File: src/rtl/dtcm_ctrl.sv
// Data-TCM responder: arbitrates core and DMA/debug commands onto one single-port SRAM.
// Define KRV_DTCM_RD_PIPE_EN to add an output register after SRAM rdata (read latency 2).
`ifndef DATA_WIDTH
`define DATA_WIDTH 32
`endif
`ifndef ADDR_WIDTH
`define ADDR_WIDTH 32
`endif

module dtcm_ctrl #(
  parameter int DTCM_AW      = 14,
  parameter int STARVE_LIMIT = 8,
  parameter int CNT_W        = 4
) (
  input  logic                   cpu_clk,
  input  logic                   cpu_rstn,
  input  logic                   data_dtcm_access,
  output logic                   data_dtcm_ready,
  input  logic                   data_dtcm_rd0_wr1,
  input  logic [3:0]             data_dtcm_byte_strobe,
  input  logic [`DATA_WIDTH-1:0] data_dtcm_write_data,
  input  logic [`ADDR_WIDTH-1:0] data_dtcm_addr,
  output logic [`DATA_WIDTH-1:0] data_dtcm_read_data,
  output logic                   data_dtcm_read_data_valid,
  input  logic                   dma_dtcm_req,
  output logic                   dma_dtcm_gnt,
  input  logic                   dma_dtcm_rd0_wr1,
  input  logic [3:0]             dma_dtcm_byte_strobe,
  input  logic [`DATA_WIDTH-1:0] dma_dtcm_wdata,
  input  logic [`ADDR_WIDTH-1:0] dma_dtcm_addr,
  output logic [`DATA_WIDTH-1:0] dma_dtcm_rdata,
  output logic                   dma_dtcm_rdata_valid,
  output logic                   dtcm_ram_cs,
  output logic [3:0]             dtcm_ram_we,
  output logic [DTCM_AW-1:0]     dtcm_ram_addr,
  output logic [`DATA_WIDTH-1:0] dtcm_ram_wdata,
  input  logic [`DATA_WIDTH-1:0] dtcm_ram_rdata
);

  typedef enum logic [1:0] {
    OWN_NONE = 2'd0,
    OWN_CORE = 2'd1,
    OWN_DMA  = 2'd2
  } owner_e;

  owner_e                 owner_q, owner_d;
  logic [CNT_W-1:0]       starve_cnt_q, starve_cnt_d;
  logic [`DATA_WIDTH-1:0] core_rdata_q, core_rdata_d;
  logic [`DATA_WIDTH-1:0] dma_rdata_q, dma_rdata_d;

  logic core_rd_s;
  logic core_wr_s;
  logic starved_s;
  logic forced_s;
  logic gnt_s;
  logic core_sel_s;
  logic unused_addr_s;

  assign core_rd_s  = data_dtcm_access & ~data_dtcm_rd0_wr1;
  assign core_wr_s  = data_dtcm_access & data_dtcm_rd0_wr1;
  assign starved_s  = (starve_cnt_q == CNT_W'(STARVE_LIMIT));
  // A core load is never refused, so even a starved DMA only displaces a store.
  assign forced_s   = dma_dtcm_req & starved_s & ~core_rd_s;
  assign gnt_s      = dma_dtcm_req & ~core_rd_s & (~core_wr_s | starved_s);
  assign core_sel_s = data_dtcm_access & ~gnt_s;

  assign dma_dtcm_gnt    = gnt_s;
  assign data_dtcm_ready = ~forced_s;

  assign unused_addr_s = ^{data_dtcm_addr[`ADDR_WIDTH-1:DTCM_AW+2], data_dtcm_addr[1:0],
                           dma_dtcm_addr[`ADDR_WIDTH-1:DTCM_AW+2], dma_dtcm_addr[1:0]};

  always_comb begin
    dtcm_ram_cs    = 1'b0;
    dtcm_ram_we    = 4'b0000;
    dtcm_ram_addr  = {DTCM_AW{1'b0}};
    dtcm_ram_wdata = {`DATA_WIDTH{1'b0}};
    if (gnt_s) begin
      dtcm_ram_cs    = 1'b1;
      dtcm_ram_we    = dma_dtcm_rd0_wr1 ? dma_dtcm_byte_strobe : 4'b0000;
      dtcm_ram_addr  = dma_dtcm_addr[DTCM_AW+1:2];
      dtcm_ram_wdata = dma_dtcm_wdata;
    end else if (core_sel_s) begin
      dtcm_ram_cs    = 1'b1;
      dtcm_ram_we    = data_dtcm_rd0_wr1 ? data_dtcm_byte_strobe : 4'b0000;
      dtcm_ram_addr  = data_dtcm_addr[DTCM_AW+1:2];
      dtcm_ram_wdata = data_dtcm_write_data;
    end else begin
      dtcm_ram_cs    = 1'b0;
    end
  end

  always_comb begin
    starve_cnt_d = {CNT_W{1'b0}};
    owner_d      = OWN_NONE;
    if (dma_dtcm_req && !gnt_s) begin
      starve_cnt_d = starved_s ? starve_cnt_q : (starve_cnt_q + CNT_W'(1));
    end else begin
      starve_cnt_d = {CNT_W{1'b0}};
    end
    if (core_rd_s) begin
      owner_d = OWN_CORE;
    end else if (gnt_s && !dma_dtcm_rd0_wr1) begin
      owner_d = OWN_DMA;
    end else begin
      owner_d = OWN_NONE;
    end
    // Only the owner of the returning word sees it; the other side keeps its last value.
    core_rdata_d = (owner_q == OWN_CORE) ? dtcm_ram_rdata : core_rdata_q;
    dma_rdata_d  = (owner_q == OWN_DMA)  ? dtcm_ram_rdata : dma_rdata_q;
  end

  always_ff @(posedge cpu_clk or negedge cpu_rstn) begin
    if (!cpu_rstn) begin
      owner_q      <= OWN_NONE;
      starve_cnt_q <= {CNT_W{1'b0}};
      core_rdata_q <= {`DATA_WIDTH{1'b0}};
      dma_rdata_q  <= {`DATA_WIDTH{1'b0}};
    end else begin
      owner_q      <= owner_d;
      starve_cnt_q <= starve_cnt_d;
      core_rdata_q <= core_rdata_d;
      dma_rdata_q  <= dma_rdata_d;
    end
  end

`ifdef KRV_DTCM_RD_PIPE_EN
  owner_e owner_p_q;

  always_ff @(posedge cpu_clk or negedge cpu_rstn) begin
    if (!cpu_rstn) begin
      owner_p_q <= OWN_NONE;
    end else begin
      owner_p_q <= owner_q;
    end
  end

  assign data_dtcm_read_data       = core_rdata_q;
  assign data_dtcm_read_data_valid = (owner_p_q == OWN_CORE);
  assign dma_dtcm_rdata            = dma_rdata_q;
  assign dma_dtcm_rdata_valid      = (owner_p_q == OWN_DMA);
`else
  assign data_dtcm_read_data       = core_rdata_d;
  assign data_dtcm_read_data_valid = (owner_q == OWN_CORE);
  assign dma_dtcm_rdata            = dma_rdata_d;
  assign dma_dtcm_rdata_valid      = (owner_q == OWN_DMA);
`endif

endmodule

File: config.mk
export PLATFORM = ihp-sg13g2
export DESIGN_NAME = dtcm_ctrl
export DESIGN_NICKNAME = d
export VERILOG_FILES = /design/src/rtl/dtcm_ctrl.sv
export SDC_FILE = /design/constraint.sdc
export NUM_CORES = 1
export LEC_CHECK = 0
export ABC_AREA = 0
export ABC_CLOCK_PERIOD_IN_PS = 1400
export BUFFER_PORTS_ARGS = -buffer_cell sg13g2_buf_2
export CELL_PAD_IN_SITES_DETAIL_PLACEMENT = 1
export CELL_PAD_IN_SITES_GLOBAL_PLACEMENT = 1
export CORE_MARGIN = 30
export CORE_UTILIZATION = 32
export DETAILED_ROUTE_END_ITERATION = 10
export GPL_ROUTABILITY_DRIVEN = 0
export GPL_TIMING_DRIVEN = 0
export PLACE_DENSITY = 0.82
export SLEW_MARGIN = 5
export SYNTH_ARGS = -nofsm -noshare
export SYNTH_HDL_FRONTEND = slang
export SYNTH_SLANG_ARGS = --single-unit
File: constraint.sdc
create_clock -name cpu_clk -period 1.4 [get_ports cpu_clk]
set_input_delay 0.28 -clock cpu_clk [delete_from_list [all_inputs] [get_ports cpu_clk]]
set_output_delay 0.28 -clock cpu_clk [all_outputs]
set_load 0.01 [all_outputs]
==> results of run 1 <==
==> per-stage QoR <==
stage	area (um2)	total power, W	hold slack (ns)	setup slack, ns
detailed placement	9240	0.00436	0.312	-0.371
CTS	11000	0.00696	0.176	-0.171
global placement	8980	0.00429	0.296	0.0612
finish	11800	0.00711	0.206	-0.227
floorplan	6670	0.00367	0.276	0.302
global route	11800	0.00734	0.188	-0.301
==> state kept, by name (all words and copies together) (netlist names) <==
signal	count
starve_cnt_q	4
owner_q	2
dma_rdata_q	32
core_rdata_q	32
==> layout make-up <==
type                            instances  area share
Timing Repair Buffer                  370       0.334
Sequential cell                        70       0.290
Multi-Input combinational cell        248       0.248
Clock buffer                           17      0.0632
Buffer                                 24      0.0579
Clock inverter                         10     0.00459
Inverter                                5     0.00230
==> per-layer routing <==
metal | vias up | track usage | share of wire
Metal1 | 2023 | - | -
Metal2 | 2000 | 0.196 | 0.51
Metal3 | 43 | 0.148 | 0.48
Metal4 | 0 | 0.000421 | 0.0090
Metal5 | - | 0 | 0
==> worst max path at each step <==
stage	slack, ns	end	startpoint	cells past startpoint
2_1_floorplan	0.30	dtcm_ram_addr[0]	starve_cnt_q[3]$_DFFE_PN0P_	6
3_3_place_gp	0.06	owner_q[1]$_DFF_PN0_	cpu_rstn	1
3_5_place_dp	-0.37	dtcm_ram_wdata[10]	data_dtcm_access	9
4_1_cts	-0.17	dtcm_ram_wdata[10]	starve_cnt_q[3]$_DFFE_PN0P_	8
5_1_grt	-0.30	dtcm_ram_wdata[29]	starve_cnt_q[1]$_DFFE_PN0P_	9
6_report	-0.23	dtcm_ram_wdata[29]	starve_cnt_q[1]$_DFFE_PN0P_	9
==> synth_stat cells, types with 3 or more instances <==
cell type  number
buf_8           7
a21o_1         46
inv_1           5
mux2_1         68
nor3_1          3
nand2_1        52
buf_1           9
nor2_1         49
nand3_1        10
o21ai_1         4
dfrbpq_1       70
nand2b_1        3
buf_2          10
==> worst max-delay path, stage by stage (launching register included) <==
cell and delay (ns):
dfrbpq_2 0.18, nor2_2 0.06, buf_2 0.09, and4_2 0.22, buf_16 0.10, buf_16 0.07, buf_16 0.07, nor2_1 0.04
a21o_1 0.12, buf_2 0.10
==> power breakdown <==
| group | total, W | internal [W] | switching (W) |
|---|---|---|---|
| clock network | 0.00246 | 0.00173 | 0.000735 |
| logic | 0.00145 | 0.000771 | 0.000680 |
| registers | 0.00320 | 0.00311 | 0.0000817 |
| total | 0.00711 | 0.00561 | 0.00150 |
==> repair_timing <==
| item | in CTS | in global routing |
|---|---|---|
| resized for setup | 94 | 37 |
| setup endpoints to repair | 106 | 97 |
| pin swaps | 25 | 16 |
| setup buffers | 40 | 46 |
==> logic make-up (layout without fill, tap and decap cells) <==
kind of cell,count (synthesis),count (layout)
AOI/OAI and AO/OA,53,53
xor gates and xnor gates,2,2
buffers and inverters,32,426
DFF,70,70
muxes,68,68
and+or+nand+nor,125,125
==> out/results.ini, run 1 <==
[drt]
wl_per_cell_um=39.5
ant_nets=0
dr_total_vias=4066
wl_metal3_um=14100
dr.pass1.iters=4
drt-metal2-wl_um=15000
drt-vias-per-instance=5.47
wl_metal4_um=264
drc=0
drt_iter0_drc=218
wirelength_um=29400

[power_and_ir_drop]
max-vdd-ir-drop_uv=3870
power_density_nw_per_um2=600
p_leak_nw=600

[placement]
portBuffers=254
dp_hpwl_um=21600
dp.cells=640

[timing]
worstMarginPinSlew_ns=0.286
worst_slack_ns=-0.227
finalClockSkew_ns=0.00506
drv_fanout=1
hold_viol=0
finalSetupTns_ns=-8.71
post-route-period-util=1.16
relSlewSlack=0.886
max_freq_ghz=0.615
slew_viol_final=0
fin_crit_ns=1.63
rsz0062_at_grt=yes
final-setup-viol-count=53

[synthesis]
synth_nets=524
synth.area.mux_share=0.185
synth-compound-area-share=0.0979
yosysSeqAreaShare=0.514
synth_comb_area_leader=multiplexers
synthFlopType=dfrbpq_1
syn_inst=350
avgSynthCellArea_um2=19.1
synth_xor_area_frac=0.00435
synthSimpleGateAreaFrac=0.144
synth.area.top_cells=dfrbpq_1, mux2_1, a21o_1
yosysWarnings=1
synth_area_leader_cell=dfrbpq_1
yosys.area.top_type_share=0.514
synthesis.area_um2=6670
ys_ff_latch=70
yosys.cell_types.count=23

[worst_setup_path]
arrival_ns=1.35
worstRegToRegCells=18
crit_type=flop to output pin
cp-end-kind=output pin
r2r-end=starve_cnt_q[3]$_DFFE_PN0P_
startpoint_type=flop
worstPathRequired_ns=1.12
r2r_setup_slack_ns=-0.08
worstReg2RegStart=starve_cnt_q[1]$_DFFE_PN0P_
crit_fanout=8

[clock_tree]
tritoncts=built
clk_latency_ns=0.29
cts_buffers=17
htree_levels=4
cts_hold_buf=0
clk_transition_reported_paths_ns=0.03
cts_root_buf=buf_8
cts_sinks=70
cts_max_path_buffers=2

[finish]
layout_common_cells=buf_2, buf_1, mux2_1, dfrbpq_1, nand2_1
syn_to_final_growth_pct=77.6
layout_commonest_cell=buf_2
postLayoutCoreUtil=0.573
seq_area_um2=3430
nets=910
multi_input_area_um2=2940
num_antenna_cells=0
nFillCells=1344
final_cells=744
drive_above_1_share=0.461

[die]
num_rows=38
die_area_um2=41800
nWellTaps=0
die_w_um=204
dieHeight_um=204
pin_count=293
initial_core_util=0.323
coreArea_um2=20700

[worst_hold_path]
min_to=dma_rdata_q[28]$_DFF_PN0_
whs_path_depth=2
hold_path.class=primary input to flop
hold_start=dtcm_ram_rdata[28]

[global_route]
grt_max_degree=17
grt_overflow_total=0
first_global_vias=4249
grt_pass1_wl_um=37600
antenna_found_initial=0
grt_usage=0.0848

[outcome]
violations=fanout limit, setup timing
run_status=finished with violations

[job]
maxCapViolations=0

Note: power is estimated with default switching activity, not from simulation.
==> run 2: changes to the inputs <==
- ABC_AREA: 0 -> 1
- CORE_UTILIZATION: 32 -> 30
==> out/results.ini, run 2 <==
[outcome]
run_status=finished with violations
violations=fanout limit, setup timing

[die]
die_area_um2=42600  ; +2.0%
nWellTaps=0  ; unchanged
num_rows=38  ; unchanged
coreArea_um2=21000  ; +1.3%
initial_core_util=0.307  ; -0.0158
die_w_um=206  ; +0.99%
dieHeight_um=206  ; +0.99%
pin_count=293  ; unchanged

[global_route]
antenna_found_initial=0  ; unchanged
first_global_vias=5268  ; +24%
grt_max_degree=17  ; unchanged
grt_usage=0.106  ; +0.0210
grt_overflow_total=0  ; unchanged
grt_pass1_wl_um=47600  ; +26%

[synthesis]
avgSynthCellArea_um2=14.6  ; -23%
syn_inst=440  ; +26%
yosys.cell_types.count=17  ; -26%
synth_area_leader_cell=dfrbpq_1
yosys.area.top_type_share=0.533  ; +0.0193
synthesis.area_um2=6430  ; -3.6%
yosysWarnings=1  ; unchanged
synthFlopType=dfrbpq_1
ys_ff_latch=70  ; unchanged
synth_nets=614  ; +17%
synthMostInstantiatedCell=inv_1
synth.area.top_cells=dfrbpq_1, o21ai_1, nand2_1
synth_common_cells=inv_1, nand2_1, o21ai_1, dfrbpq_1, nor2_1
yosysSeqAreaShare=0.533  ; +0.0193

[finish]
drive_above_1_share=0.491  ; +0.0299
top_regs=core_rdata_q: 32 flops, dma_rdata_q: 32 flops, starve_cnt_q: 4 flops
layout_commonest_cell=buf_2
nets=1099  ; +21%
layout_common_cells=buf_2, buf_1, inv_1
num_antenna_cells=0  ; unchanged
nFillCells=1350  ; +0.45%
syn_to_final_growth_pct=110
final_cells=933  ; +25%

[clock_tree]
clk_latency_ns=0.30  ; about the same
cts_buffers=17  ; unchanged
cts_hold_buf=0  ; unchanged
cts_root_buf=buf_8
htree_levels=4  ; unchanged
cts_sinks=70  ; unchanged
tritoncts=built
clk_transition_reported_paths_ns=0.03  ; about the same
cts_max_path_buffers=2  ; unchanged

[worst_hold_path]
hold_path.class=primary input to flop

[placement]
dp.cells=733  ; +15%
portBuffers=255  ; +0.39%
dp_hpwl_um=22600  ; +4.7%

[timing]
fin_crit_ns=1.60  ; -0.0235 ns
rsz0062_at_grt=yes
post-route-period-util=1.15  ; -0.0168
hold_viol=0  ; unchanged
final-setup-viol-count=102  ; +92%
relSlewSlack=0.872  ; -0.0137
drv_fanout=1  ; unchanged
worstMarginPinSlew_ns=0.320  ; +0.0342 ns
worst_slack_ns=-0.203  ; +0.0235 ns
finalSetupTns_ns=-10.11  ; -1.40 ns
finalClockSkew_ns=0.00796  ; +0.00290 ns
max_freq_ghz=0.624  ; +1.5%
slew_viol_final=0  ; unchanged

[worst_setup_path]
r2r_setup_slack_ns=0  ; +0.08 ns
worstPathRequired_ns=1.12  ; about the same
crit_start=starve_cnt_q[0]$_DFFE_PN0P_
endpoint=dtcm_ram_wdata[24]
worstRegToRegCells=15  ; -3
cp-end-kind=output pin
arrival_ns=1.32  ; -0.03 ns
r2r-end=dma_rdata_q[17]$_DFF_PN0_
worstReg2RegStart=owner_q[1]$_DFF_PN0_
crit_type=flop to output pin
crit_fanout=8  ; unchanged
startpoint_type=flop

[drt]
drt_iter0_drc=361  ; +66%
drt-vias-per-instance=5.52  ; +1.0%
wirelength_um=37400  ; +27%
dr.pass1.iters=5  ; +1
dr_total_vias=5150  ; +27%
ant_nets=0  ; unchanged
drc=0  ; unchanged
wl_per_cell_um=40.1  ; +1.4%

[power_and_ir_drop]
power_density_nw_per_um2=566  ; -5.8%
p_leak_nw=525  ; -12%
max-vdd-ir-drop_uv=6870  ; +78%

[job]
maxCapViolations=0  ; unchanged

[run 2: cell types whose count changed in the layout (fill, tap and decap cells not counted), moves of 45 or more]
cell,previous run,this run
a21o_1,46,0
buf_1,88,152
inv_1,15,96
mux2_1,67,0
o21ai_1,4,78
nand2_2,0,45
[run 2: critical path, stage by stage, from the launching register on]
cell,delay [ns]
dfrbpq_2,0.19
inv_2,0.04
nand2_2,0.05
nor2_2,0.08
nand2_2,0.10
nand2_2,0.05
buf_8,0.10
buf_16,0.08
buf_16,0.07
nand2_2,0.04
o21ai_1,0.08
buf_2,0.14
[run 2: layout make-up]
type | instances | area (um2) | area share
Buffer | 20 | 711 | 0.0528
Sequential cell | 70 | 3430 | 0.255
Multi-Input combinational cell | 254 | 2490 | 0.185
Timing Repair Buffer | 472 | 5540 | 0.411
Clock buffer | 17 | 749 | 0.0556
Clock inverter | 10 | 54.4 | 0.00404
Inverter | 90 | 497 | 0.0369
[run 2: repair_timing]
item,4_1_cts,5_1_grt
gates resized for setup,228,75
pin swaps,41,36
endpoints found under the setup margin,113,126
setup buffers,157,65
cloned,0,0
[run 2: routing by layer]
layer	global-route usage	up-vias	wire, um
Metal1	-	2397	-
Metal2	0.260	2564	19000
Metal3	0.168	189	16600
Metal4	0.00601	0	1780
Metal5	0	-	0
[run 2: metrics by stage]
| step | total power [W] | instance area, um2 | hold slack [ns] | util | setup slack, ns |
|---|---|---|---|---|---|
| 2_1_floorplan | 0.00351 | 6430 | 0.306 | - | 0.242 |
| 3_3_place_gp | 0.00410 | 8740 | 0.286 | 0.417 | -0.000153 |
| 3_5_place_dp | 0.00417 | 9020 | 0.291 | 0.430 | -0.680 |
| 4_1_cts | 0.00721 | 12800 | 0.133 | 0.609 | -0.234 |
| 5_1_grt | 0.00786 | 13500 | 0.142 | 0.643 | -0.304 |
| 6_report | 0.00762 | 13500 | 0.150 | 0.643 | -0.203 |
[run 2: how the worst min path moves through the flow]
stage | depth (start not counted) | slack (ns) | end | startpoint
detailed placement | 2 | 0.29 | core_rdata_q[30]$_DFF_PN0_ | core_rdata_q[30]$_DFF_PN0_
finish | 2 | 0.15 | owner_q[1]$_DFF_PN0_ | dma_dtcm_rd0_wr1
floorplan | 3 | 0.31 | starve_cnt_q[0]$_DFFE_PN0P_ | starve_cnt_q[0]$_DFFE_PN0P_
global placement | 2 | 0.29 | core_rdata_q[30]$_DFF_PN0_ | core_rdata_q[30]$_DFF_PN0_
CTS | 2 | 0.13 | owner_q[1]$_DFF_PN0_ | dma_dtcm_rd0_wr1
global route | 2 | 0.14 | owner_q[1]$_DFF_PN0_ | dma_dtcm_rd0_wr1
[run 2: kinds of logic after synthesis]
logic type                count (synthesis)  share of synthesized area
DFF                                      70                      0.533
AOI/OAI and AO/OA                       112                      0.159
and+or+nand+nor                         140                      0.165
buffers and inverters                   116                      0.138
xor gates and xnor gates                  2                    0.00451
[run 2: report_power, final]
part           switching [W]  total (W)  internal, W
Clock               0.000837    0.00257      0.00173
Combinational       0.000934    0.00192     0.000989
Sequential         0.0000953    0.00313      0.00304
